--- src/rtl/bscan_tap_ctrl.sv ---
// TAP controller for a boundary-scan chain built from bscan_ff cells.
// It holds the instruction, bypass and IDCODE registers and decodes TMS/TDI into the chain controls.
module bscan_tap_ctrl #(
    parameter int                     IR_WIDTH     = 4,
    parameter logic [31:0]            IDCODE_VALUE = 32'h1876_5001,
    parameter logic [IR_WIDTH-1:0]    OP_EXTEST    = 4'b0000,
    parameter logic [IR_WIDTH-1:0]    OP_SAMPLE    = 4'b0001,
    parameter logic [IR_WIDTH-1:0]    OP_IDCODE    = 4'b0010
) (
    input  logic clock,
    input  logic reset_l,
    input  logic tms,
    input  logic tdi,
    output logic tdo,
    output logic tdo_oe,
    output logic bs_scan_in,
    input  logic bs_scan_out,
    output logic bs_shift,
    output logic bs_clock_en,
    output logic bs_update,
    output logic bs_test
);

    typedef enum logic [3:0] {
        TLR      = 4'd0,
        RTI      = 4'd1,
        SEL_DR   = 4'd2,
        CAP_DR   = 4'd3,
        SHIFT_DR = 4'd4,
        EXIT1_DR = 4'd5,
        PAUSE_DR = 4'd6,
        EXIT2_DR = 4'd7,
        UPD_DR   = 4'd8,
        SEL_IR   = 4'd9,
        CAP_IR   = 4'd10,
        SHIFT_IR = 4'd11,
        EXIT1_IR = 4'd12,
        PAUSE_IR = 4'd13,
        EXIT2_IR = 4'd14,
        UPD_IR   = 4'd15
    } tap_state_t;

    localparam logic [IR_WIDTH-1:0] IR_CAPTURE = IR_WIDTH'(2'b01);

    tap_state_t          state_r;
    tap_state_t          state_nxt_s;
    logic [IR_WIDTH-1:0] ir_shift_r;
    logic [IR_WIDTH-1:0] ir_active_r;
    logic                bypass_r;
    logic [31:0]         idreg_r;
    logic                bsel_s;
    logic                idsel_s;

    // Unlisted opcodes fall through to BYPASS, so only boundary and IDCODE need decoding.
    assign bsel_s  = (ir_active_r == OP_EXTEST) || (ir_active_r == OP_SAMPLE);
    assign idsel_s = (ir_active_r == OP_IDCODE);

    // TAP state register.
    always_ff @(posedge clock or negedge reset_l) begin
        if (!reset_l) begin
            state_r <= TLR;
        end else begin
            state_r <= state_nxt_s;
        end
    end

    // Next-state decode and chain/pin controls from the current state.
    always_comb begin
        state_nxt_s = TLR;
        tdo         = 1'b0;
        tdo_oe      = 1'b0;
        bs_scan_in  = tdi;
        bs_shift    = 1'b0;
        bs_clock_en = 1'b0;
        bs_update   = 1'b0;
        bs_test     = 1'b0;

        case (state_r)
            TLR:      state_nxt_s = tms ? TLR      : RTI;
            RTI:      state_nxt_s = tms ? SEL_DR   : RTI;
            SEL_DR:   state_nxt_s = tms ? SEL_IR   : CAP_DR;
            CAP_DR:   state_nxt_s = tms ? EXIT1_DR : SHIFT_DR;
            SHIFT_DR: state_nxt_s = tms ? EXIT1_DR : SHIFT_DR;
            EXIT1_DR: state_nxt_s = tms ? UPD_DR   : PAUSE_DR;
            PAUSE_DR: state_nxt_s = tms ? EXIT2_DR : PAUSE_DR;
            EXIT2_DR: state_nxt_s = tms ? UPD_DR   : SHIFT_DR;
            UPD_DR:   state_nxt_s = tms ? SEL_DR   : RTI;
            SEL_IR:   state_nxt_s = tms ? TLR      : CAP_IR;
            CAP_IR:   state_nxt_s = tms ? EXIT1_IR : SHIFT_IR;
            SHIFT_IR: state_nxt_s = tms ? EXIT1_IR : SHIFT_IR;
            EXIT1_IR: state_nxt_s = tms ? UPD_IR   : PAUSE_IR;
            PAUSE_IR: state_nxt_s = tms ? EXIT2_IR : PAUSE_IR;
            EXIT2_IR: state_nxt_s = tms ? UPD_IR   : SHIFT_IR;
            UPD_IR:   state_nxt_s = tms ? SEL_DR   : RTI;
            default:  state_nxt_s = TLR;
        endcase

        if (state_r == SHIFT_IR) begin
            tdo    = ir_shift_r[0];
            tdo_oe = 1'b1;
        end else if (state_r == SHIFT_DR) begin
            tdo_oe = 1'b1;
            if (bsel_s) begin
                tdo = bs_scan_out;
            end else if (idsel_s) begin
                tdo = idreg_r[0];
            end else begin
                tdo = bypass_r;
            end
        end else begin
            tdo    = 1'b0;
            tdo_oe = 1'b0;
        end

        bs_clock_en = bsel_s && ((state_r == CAP_DR) || (state_r == SHIFT_DR));
        bs_shift    = bsel_s && (state_r == SHIFT_DR);
        bs_update   = bsel_s && (state_r == UPD_DR);
        bs_test     = (ir_active_r == OP_EXTEST) && (state_r != TLR);
    end

    // Instruction shift and active registers; ir_active only changes in UPD_IR or TLR.
    always_ff @(posedge clock or negedge reset_l) begin
        if (!reset_l) begin
            ir_shift_r  <= '0;
            ir_active_r <= OP_IDCODE;
        end else begin
            case (state_r)
                TLR:      ir_active_r <= OP_IDCODE;
                CAP_IR:   ir_shift_r  <= IR_CAPTURE;
                SHIFT_IR: ir_shift_r  <= {tdi, ir_shift_r[IR_WIDTH-1:1]};
                UPD_IR:   ir_active_r <= ir_shift_r;
                default:  begin end
            endcase
        end
    end

    // Internal data registers; the boundary register lives in the external chain.
    always_ff @(posedge clock or negedge reset_l) begin
        if (!reset_l) begin
            bypass_r <= 1'b0;
            idreg_r  <= 32'h0000_0000;
        end else begin
            case (state_r)
                CAP_DR: begin
                    if (idsel_s) begin
                        idreg_r <= IDCODE_VALUE;
                    end else if (!bsel_s) begin
                        bypass_r <= 1'b0;
                    end
                end
                SHIFT_DR: begin
                    if (idsel_s) begin
                        idreg_r <= {tdi, idreg_r[31:1]};
                    end else if (!bsel_s) begin
                        bypass_r <= tdi;
                    end
                end
                default: begin end
            endcase
        end
    end

endmodule

--- config.mk ---
export PLATFORM = asap7
export DESIGN_NAME = bscan_tap_ctrl
export DESIGN_NICKNAME = d
export VERILOG_FILES = /design/src/rtl/bscan_tap_ctrl.sv
export SDC_FILE = /design/constraint.sdc
export NUM_CORES = 1
export LEC_CHECK = 0
export ABC_AREA = 1
export BUFFER_PORTS_ARGS = -buffer_cell BUFx2_ASAP7_75t_R
export CORE_ASPECT_RATIO = 2
export CORE_UTILIZATION = 35
export CORNER = TC
export DETAILED_ROUTE_END_ITERATION = 12
export PLACE_DENSITY = 0.49
export SYNTH_ARGS = -nofsm -noshare
export SYNTH_HDL_FRONTEND = slang
export SYNTH_SLANG_ARGS = --single-unit
--- constraint.sdc ---
# times in ps, capacitances in fF
create_clock -name clock -period 455 [get_ports clock]
set_clock_uncertainty 20 [all_clocks]
set_input_delay 45.5 -clock clock [delete_from_list [all_inputs] [get_ports clock]]
set_output_delay 45.5 -clock clock [all_outputs]
set_load 1 [all_outputs]
Word level (Yosys, flattened, before mapping)
Cells that the tools add are included.
- memory bits (writable): 0
- bits in latches: 0
- output and inout port bits: 7
- bits in read-only memories: 0
- word-level logic and storage cells: 74
- memories kept: 0
- register bits: 45
- input port bits: 5
- mux-type cells: 29
- bitwise gates (word level): 0
- multipliers: 0
- reductions and logical operators: 17
- add/sub/neg operators: 0
- magnitude comparators: 0
- divide/modulo/power cells: 0
- equal/unequal tests: 23
- shift-type cells: 0
- operators by type and width (kind ; count):
    $mux 32 ; 2
    $pmux 32 s2 ; 1
    $pmux 4 s12 ; 1
    $eq 4x4->1 const B ; 8
    $eq 4x3->1 const B ; 4
    $mux 4 ; 4
    $pmux 4 s2 ; 2
    $mux 1 ; 13
    $eq 4x2->1 const B ; 3
    $ne 2x2->1 const B ; 6
    $eq 4x1->1 const B ; 2
    $logic_not 4->1 ; 2
    $mux 2 ; 3
    $mux 3 ; 2
    $reduce_bool 2->1 ; 3
    $reduce_and 5->1 ; 1
    $logic_and 1x1->1 ; 4
    $reduce_bool 4->1 ; 1
    $reduce_or 2->1 ; 2
    $reduce_and 3->1 ; 1
    $reduce_or 3->1 ; 1
    $logic_or 1x1->1 ; 2
    $pmux 1 s2 ; 1

Logic depth before layout (Yosys ltp)
Gate-level depths: netlist of run 1.
- depth in word-level cells: 5
- gate-level depth with buffers: 8
- gate-level depth less buffers: 7

Worst setup path before layout of run 1
No wires, ideal clock.
- kind: register to output
- start: register state_r[3]
- end: output port bs_shift
- setup slack: 156.2 ps
- cell stages (with the launch flop): 7
- path buffers: 2
- data required time: 389.5 ps
- arrival time: 233.3 ps
- path through: DFFASRHQNx1 > INVx3 > NOR2x2 > AND3x1 > BUFx6f > BUFx3 > AND2x2
- cells in the longest elaborated chain, start to end: 2
- RTL lines (element ; RTL line ; RTL):
    start, declared ; 45 ; tap_state_t state_r;
    start signal, assigned ; 63 ; state_r <= state_nxt_s;
    $eq 4x3->1 ; 116 ; bs_shift = bsel_s && (state_r == SHIFT_DR);
    $logic_and 1x1->1 ; 116 ;
    end, declared ; 18 ; output logic bs_shift,
Every way passes these cells.

Final worst setup path of run 1
Ends and elaborated chain as after synthesis.

==> results of run 1 <==
## power groups by stage
stage	Combinational, W	Sequential (W)	Clock [W]
final	0.000292	0.000190	0.0000684
after global routing	0.000310	0.000193	0.0000736
after CTS	0.000296	0.000190	0.0000704
after detailed placement	0.000295	0.000194	0
after global placement	0.000294	0.000193	0
after floorplan	0.000285	0.000185	0
## state kept, by name, indices dropped and copies added, names as in the netlist
| register | flops |
|---|---|
| ir_active_r | 4 |
| ir_shift_r | 4 |
| state_r | 4 |
| bypass_r | 1 |
| idreg_r | 32 |
## metal layers
metal	track usage (%)	wire length, um	up-vias
M1	-	-	903
M2	10.5	235	1327
M3	13.6	403	52
M4	1.25	25	12
M5	2.01	17	0
M6	0	0	0
M7	0	0	-
## cell type report
type / count / area [um^2]
inverter: 46 / 2.07
tie: 45 / 1.97
clock inverter: 1 / 0.0729
clock buffer: 6 / 0.714
tap: 108 / 3.15
timing repair buffer: 18 / 1.43
multi-input combinational: 156 / 17.5
sequential: 45 / 17.1
fill: 573 / 63.1
## worst max-delay path by stage
stage	startpoint	endpoint	slack, ps
5_1_grt	state_r[3]	bs_shift	48
2_1_floorplan	state_r[3]	bs_shift	156
3_5_place_dp	state_r[3]	bypass_r	95
4_1_cts	state_r[3]	bs_shift	58
6_report	state_r[3]	bs_shift	60
3_3_place_gp	state_r[3]	bypass_r	102
## stage by stage
step	util, %	hold slack (ps)	area [um^2]	total power (W)
after global placement	40.1	36.5	42.9	0.000488
after floorplan	-	-1.17	40.2	0.000469
after CTS	41.0	7.01	43.9	0.000557
after detailed placement	40.1	36.5	42.9	0.000489
after global routing	41.0	7.07	43.9	0.000576
final	41.0	1.10	43.9	0.000550
## cell usage after synthesis (all sizes together)
cell type   n  area share [%]
OA21        2            0.53
AND3        9             2.1
NOR3        3             1.3
NAND2      18             4.3
AND4        1            0.27
OR3         1            0.23
TIEHI       1            0.11
AO32        3            0.91
INV        46             5.4
NAND3      22             9.2
AOI21      19             5.8
BUF        16             4.3
AO21        6             1.4
AOI211      1            0.46
DFFASRHQN  45              45
AO22        3             1.0
AOI22       2            0.76
AND2        9             2.2
OA211       2            0.61
OAI21      26             7.9
NOR2       29             6.8
## cells by family after synthesis
kind of cell	Yosys count
and+or+nand+nor	92
AOI/OAI and AO/OA	64
buffers and inverters	62
DFF	45
other	1
==> metrics.txt, run 1 <==
worst r2r src state_r[3]; Post-Place Cells 415; switching share of total power 49.6%; critical path startpoint category flip-flop; status complete, no violations; Ports 12; level count of the clock H-tree 2; TritonCTS Buffers 5; cell count after synthesis 264; largest family of logic cells by synthesized area simple AND/OR/NAND/NOR gates; Die Ht 16.8 um; xor-xnor portion of the synthesized cell area 0%; YS warnings 1; Pint 0.000278 W; Net Sw Power 0.000273 W; Vias 2,294; Final Wtd Congestion 0.541; Worst path depth 5; TritonCTS clock tree built; vias per cell 5.40; Area growth syn-to-layout 14.8%; Clk pwr share 12.4%; Simple-Gate Fraction of Synth Area 26.3%; Non-Filler Instances 425; share of layout cells above drive strength 1 13.2%; vias in the first global route 2,322; Final TNS setup 0 ps; leakage 27.6 nW; die footprint 158 um^2; Slowest cell on crit path DFFASRHQNx1; Max-cap violations 0; final WL 681 um; Initial Util 35.8%; final worst path period need 395 ps; critical path class reg -> out; maximum clock rate 2530 MHz; first-pass GRT wire length 1130 um; share of power burned in combinational logic 53.0%; Synth cell types 29; Critical path buffers and inverters 2; CP delay by family, top simple AND/OR/NAND/NOR gates; Core Area 107 um^2; later-pin clock latency in the skew report 58 ps; sequential share of power 34.5%; # hold bufs at CTS 3; Routed wire per std cell 1.60 um; crit-path max FO 12; fin crit share 86.8%; # rows 54; worst slew pin tran 209 ps; crit path cell chain INVx3 -> NOR2x2 -> AND3x1 -> AND2x2 -> BUFx2; post-synthesis sequential area ratio 44.6%; Worst EP arrival 330 ps; count of nets after finishing 322; final setup vio count 0; final slew viol count 0; max incr delay on CP 88 ps; largest net degree at the start of global routing 46; Worst setup EP type output port; Port Buffer Count 11; CTS root buf BUFx4; DRT antenna net count 0; RSZ-0062 raised after global routing no; total grt overflow 0; Post-Syn Area per Cell 0.145 um^2; GR Util All Layers 5.73%; min setup slack post-route 59.8 ps; worst min path class in -> async; CTS Buffer Depth 2; DRT Pass-1 Iters 3; post-synthesis adder-cell area fraction 0%; FF-to-FF End bypass_r; power density over the cells 12,500 nW/um^2; post-synthesis compound-gate area fraction 19.4%; Peak supply drop 0.00481 V; clk sinks 45; hpwl dp 500 um; die width 9.40 um; final hold viol count 0; Placement Setup Slack 95.2 ps; Worst EP required 390 ps; post-synthesis register bit count 45; worst relative slew slack 34.7%; Reg clk slew, reported paths 28 ps; R2R depth 7; Netlist Area Pre-Place 38.3 um^2; Post-CTS Repair Setup Buffers 0; internal reg-to-reg setup slack 95 ps; drt drc 0; n_diodes 0; DR iter-0 viols 28; commonest non-fill, non-tap cells in the layout DFFASRHQNx1, TIEHIx1, INVx1, NOR2x1, OAI21x1; post-CTS sizing 0
Power figures use the tool's default switching activity.
==> inputs of run 2 (changes only) <==
CORE_ASPECT_RATIO = 1.75   (was 2)
==> metrics.txt, run 2 (synthesized netlist as in run 1, its figures left out) <==
Biggest register idreg_r; internal reg-to-reg setup slack 112 ps; Ports 12; Port Buffer Count 11; M4 WL 18 um; count of nets after finishing 326; worst r2r src state_r[3]; hpwl dp 480 um; Worst EP arrival 336 ps; Peak supply drop 0.00402 V; vias per cell 5.43; final WL 656 um; DR WL M3 382 um; total grt overflow 0; Final Wtd Congestion 0.512; CTS root buf BUFx4; Core Area 106 um^2; Die Ht 15.8 um; DRT Pass-1 Iters 4; max reg flops 32; n_diodes 0; Vias 2,284; Reg clk slew, reported paths 28 ps; Routed wire per std cell 1.56 um; commonest non-fill, non-tap cells in the layout DFFASRHQNx1, TIEHIx1, INVx1, NOR2x1, OAI21x1; TritonCTS Buffers 5; Post-Place Cells 409; Fin Hold WS 0.945 ps; final worst path period need 402 ps; R2R depth 7; CTS Buffer Depth 2; crit-path max FO 20; worst min path class in -> async; final slew viol count 0; FF-to-FF End idreg_r[20]; TritonCTS clock tree built; filler cell count 599; largest net degree at the start of global routing 43; GR Util All Layers 5.61%; worst relative slew slack 58.7%; leakage 27.8 nW; final hold viol count 0; post-CTS sizing 0; RSZ-0062 raised after global routing no; Routed M2 length 242 um; vias in the first global route 2,304; share of layout cells above drive strength 1 14.3%; # rows 50; final setup vio count 0; die width 9.91 um; die footprint 157 um^2; worst slew pin tran 132 ps; critical path class reg -> out; drt drc 0; first-pass GRT wire length 1100 um; Area growth syn-to-layout 14.8%; CP Launch Point state_r[3]; clk sinks 45; level count of the clock H-tree 2; DRT antenna net count 0; Non-Filler Instances 421; Initial Util 36.2%; Worst EP required 390 ps; later-pin clock latency in the skew report 58 ps; status complete, no violations; Max-cap violations 0; DR iter-0 viols 32; maximum clock rate 2490 MHz; fin crit share 88.3%; Worst setup EP type output port; Final TNS setup 0 ps; critical path startpoint category flip-flop; power density over the cells 12,500 nW/um^2
## run 2: final cells by class
class / instances / area (um^2) / share of cell area [%]
Sequential cell: 45 / 17.1 / 38.8
Clock inverter: 1 / 0.0875 / 0.199
Multi-Input combinational cell: 156 / 17.5 / 39.8
Timing Repair Buffer: 22 / 1.69 / 3.85
Tap cell: 100 / 2.92 / 6.63
Inverter: 46 / 2.07 / 4.71
Clock buffer: 6 / 0.685 / 1.56
Tie cell: 45 / 1.97 / 4.48
## run 2: how the worst max path moves through the flow
stage,to,slack (ps),cells past startpoint
after detailed placement,idreg_r[17],112,7
after floorplan,bs_shift,156,6
after global placement,tdo_oe,117,6
after global routing,tdo_oe,39,6
final,tdo_oe,53,6
after CTS,tdo_oe,51,6
## run 2: worst max-delay path, cell delays in order, from the launching register on
cell and delay (ps):
DFFASRHQNx1 91, INVx3 26, NOR2x2 24, AND3x1 37, BUFx3 50, AO21x1 28
BUFx2 19
## run 2: per-stage QoR
stage	setup WS (ps)	util, %	power, W	instance area (um^2)
2_1_floorplan	156	-	0.000469	40.2
3_3_place_gp	117	40.5	0.000486	42.8
3_5_place_dp	112	40.5	0.000487	42.8
4_1_cts	50.9	41.6	0.000554	44.0
5_1_grt	39.4	41.6	0.000574	44.0
6_report	53.3	41.6	0.000547	44.0
## run 2: what timing repair did
action,CTS,global route
endpoints found under the hold margin,20,0
hold buffers,5,0
endpoints found under the setup margin,0,0
setup buffers,0,0
## run 2: layer usage
metal  track usage [%]  part of all wire [%]
M2                10.7                    37
M3                13.3                    58
M4                1.27                   2.7
M5                1.78                   2.0
M6                   0                     0
M7                   0                     0
## run 2: power breakdown
| group | internal, W | switching [W] | leakage (nW) |
|---|---|---|---|
| clock network | 0.0000284 | 0.0000384 | 0.938 |
| logic | 0.0000895 | 0.000202 | 19.5 |
| registers | 0.000158 | 0.0000306 | 7.32 |
==> inputs of run 3 (changes only) <==
PLACE_DENSITY = 0.54   (was 0.49)
==> metrics.txt, run 3 (synthesized netlist as in run 1, its figures left out) <==
status complete, no violations; critical path class reg -> out; Multi-input gate area 17.5 um^2; DRT antenna net count 0; CTS root buf BUFx4; total grt overflow 0; critical path startpoint category flip-flop; count of nets after finishing 322; Max-cap violations 0; die width 9.91 um; Reg area 17.1 um^2; final setup vio count 0; level count of the clock H-tree 2; post-CTS sizing 0; worst relative slew slack 36.0%; min setup slack post-route 45.7 ps; final WL 661 um; Vias 2,315; share of layout cells above drive strength 1 13.5%; final worst path period need 409 ps; TritonCTS clock tree built; maximum clock rate 2440 MHz; CTS Buffer Depth 2; Placement Setup Slack 108 ps; Final TNS setup 0 ps; Port Buffer Count 11; leakage 27.3 nW; drt drc 0; die footprint 157 um^2; fin crit share 90.0%; hpwl dp 478 um; vias per cell 5.54; Non-Filler Instances 418; Ports 12; Initial Util 36.2%; first-pass GRT wire length 1090 um; vias in the first global route 2,282; RSZ-0062 raised after global routing no; DRT Pass-1 Iters 4; largest net degree at the start of global routing 46; Routed wire per std cell 1.58 um; Post-CTS Repair Setup Buffers 0; Reg clk slew, reported paths 25 ps; Fin Hold WS 5.79 ps; later-pin clock latency in the skew report 58 ps; commonest non-fill, non-tap cells in the layout DFFASRHQNx1, TIEHIx1, INVx1, NOR2x1, OAI21x1; Core Area 106 um^2; Pwr Total 0.000542 W; clk sinks 45; final slew viol count 0; worst min path class in -> async; Final Wtd Congestion 0.518; # rows 50; Post-Place Cells 407; DR iter-0 viols 17; # hold bufs at CTS 3; filler cell count 560; Worst EP arrival 344 ps; Worst setup EP type output port; Area growth syn-to-layout 13.9%; max reg flops 32; Biggest register idreg_r; worst slew pin tran 205 ps; final hold viol count 0; n_diodes 0; Peak supply drop 0.00313 V; Die Ht 15.8 um; GR Util All Layers 5.53%; power density over the cells 12,400 nW/um^2; TritonCTS Buffers 5; crit-path max FO 15; Worst EP required 390 ps
-- run 3: report_power, final --
group	internal, W	switching, W	leakage (nW)
Clock	0.0000264	0.0000360	0.801
Sequential	0.000159	0.0000337	7.32
Combinational	0.0000876	0.000199	19.2
Total	0.000273	0.000269	27.3
-- run 3: worst max-delay path: stages, from the launching register on --
cell	delay, ps
DFFASRHQNx1	104
NOR2x2	34
AND3x1	49
BUFx3	49
AND2x2	31
BUFx2	18
-- run 3: layout make-up --
cell class | instances | share of cell area [%]
well taps | 100 | 6.69
inverters | 46 | 4.75
clock buffers | 8 | 1.67
flip-flops and latches | 45 | 39.1
repair buffers | 18 | 3.14
tie cells | 45 | 4.52
multi-input cells | 156 | 40.1
-- run 3: final timing paths --
path	from	to	slack [ps]	cells past startpoint
max	state_r[2]	bs_shift	46	5
min	reset_l	ir_active_r[2]	6	1
max reg2reg	state_r[2]	idreg_r[21]	108	6
min reg2reg	idreg_r[6]	idreg_r[6]	35	1
max in group asynchronous	reset_l	ir_active_r[1]	330	1
min in group clock	tms	state_r[2]	11	4
-- run 3: layer usage --
metal  GRT usage [%]  wire length (um)  up-vias  share of wire (%)
M5              2.42                24        0                3.6
M6                 0                 0        0                  0
M2              9.90               217     1327                 33
M3              13.0               391       68                 59
M7                 0                 0        -                  0
M1                 -                 -      904                  -
M4              1.32                26       16                3.9
-- run 3: per-stage QoR --
stage / cell area [um^2] / util [%]
after CTS: 43.6 / 41.2
after global routing: 43.6 / 41.2
after floorplan: 40.2 / -
after detailed placement: 42.6 / 40.3
final: 43.6 / 41.2
after global placement: 42.6 / 40.3
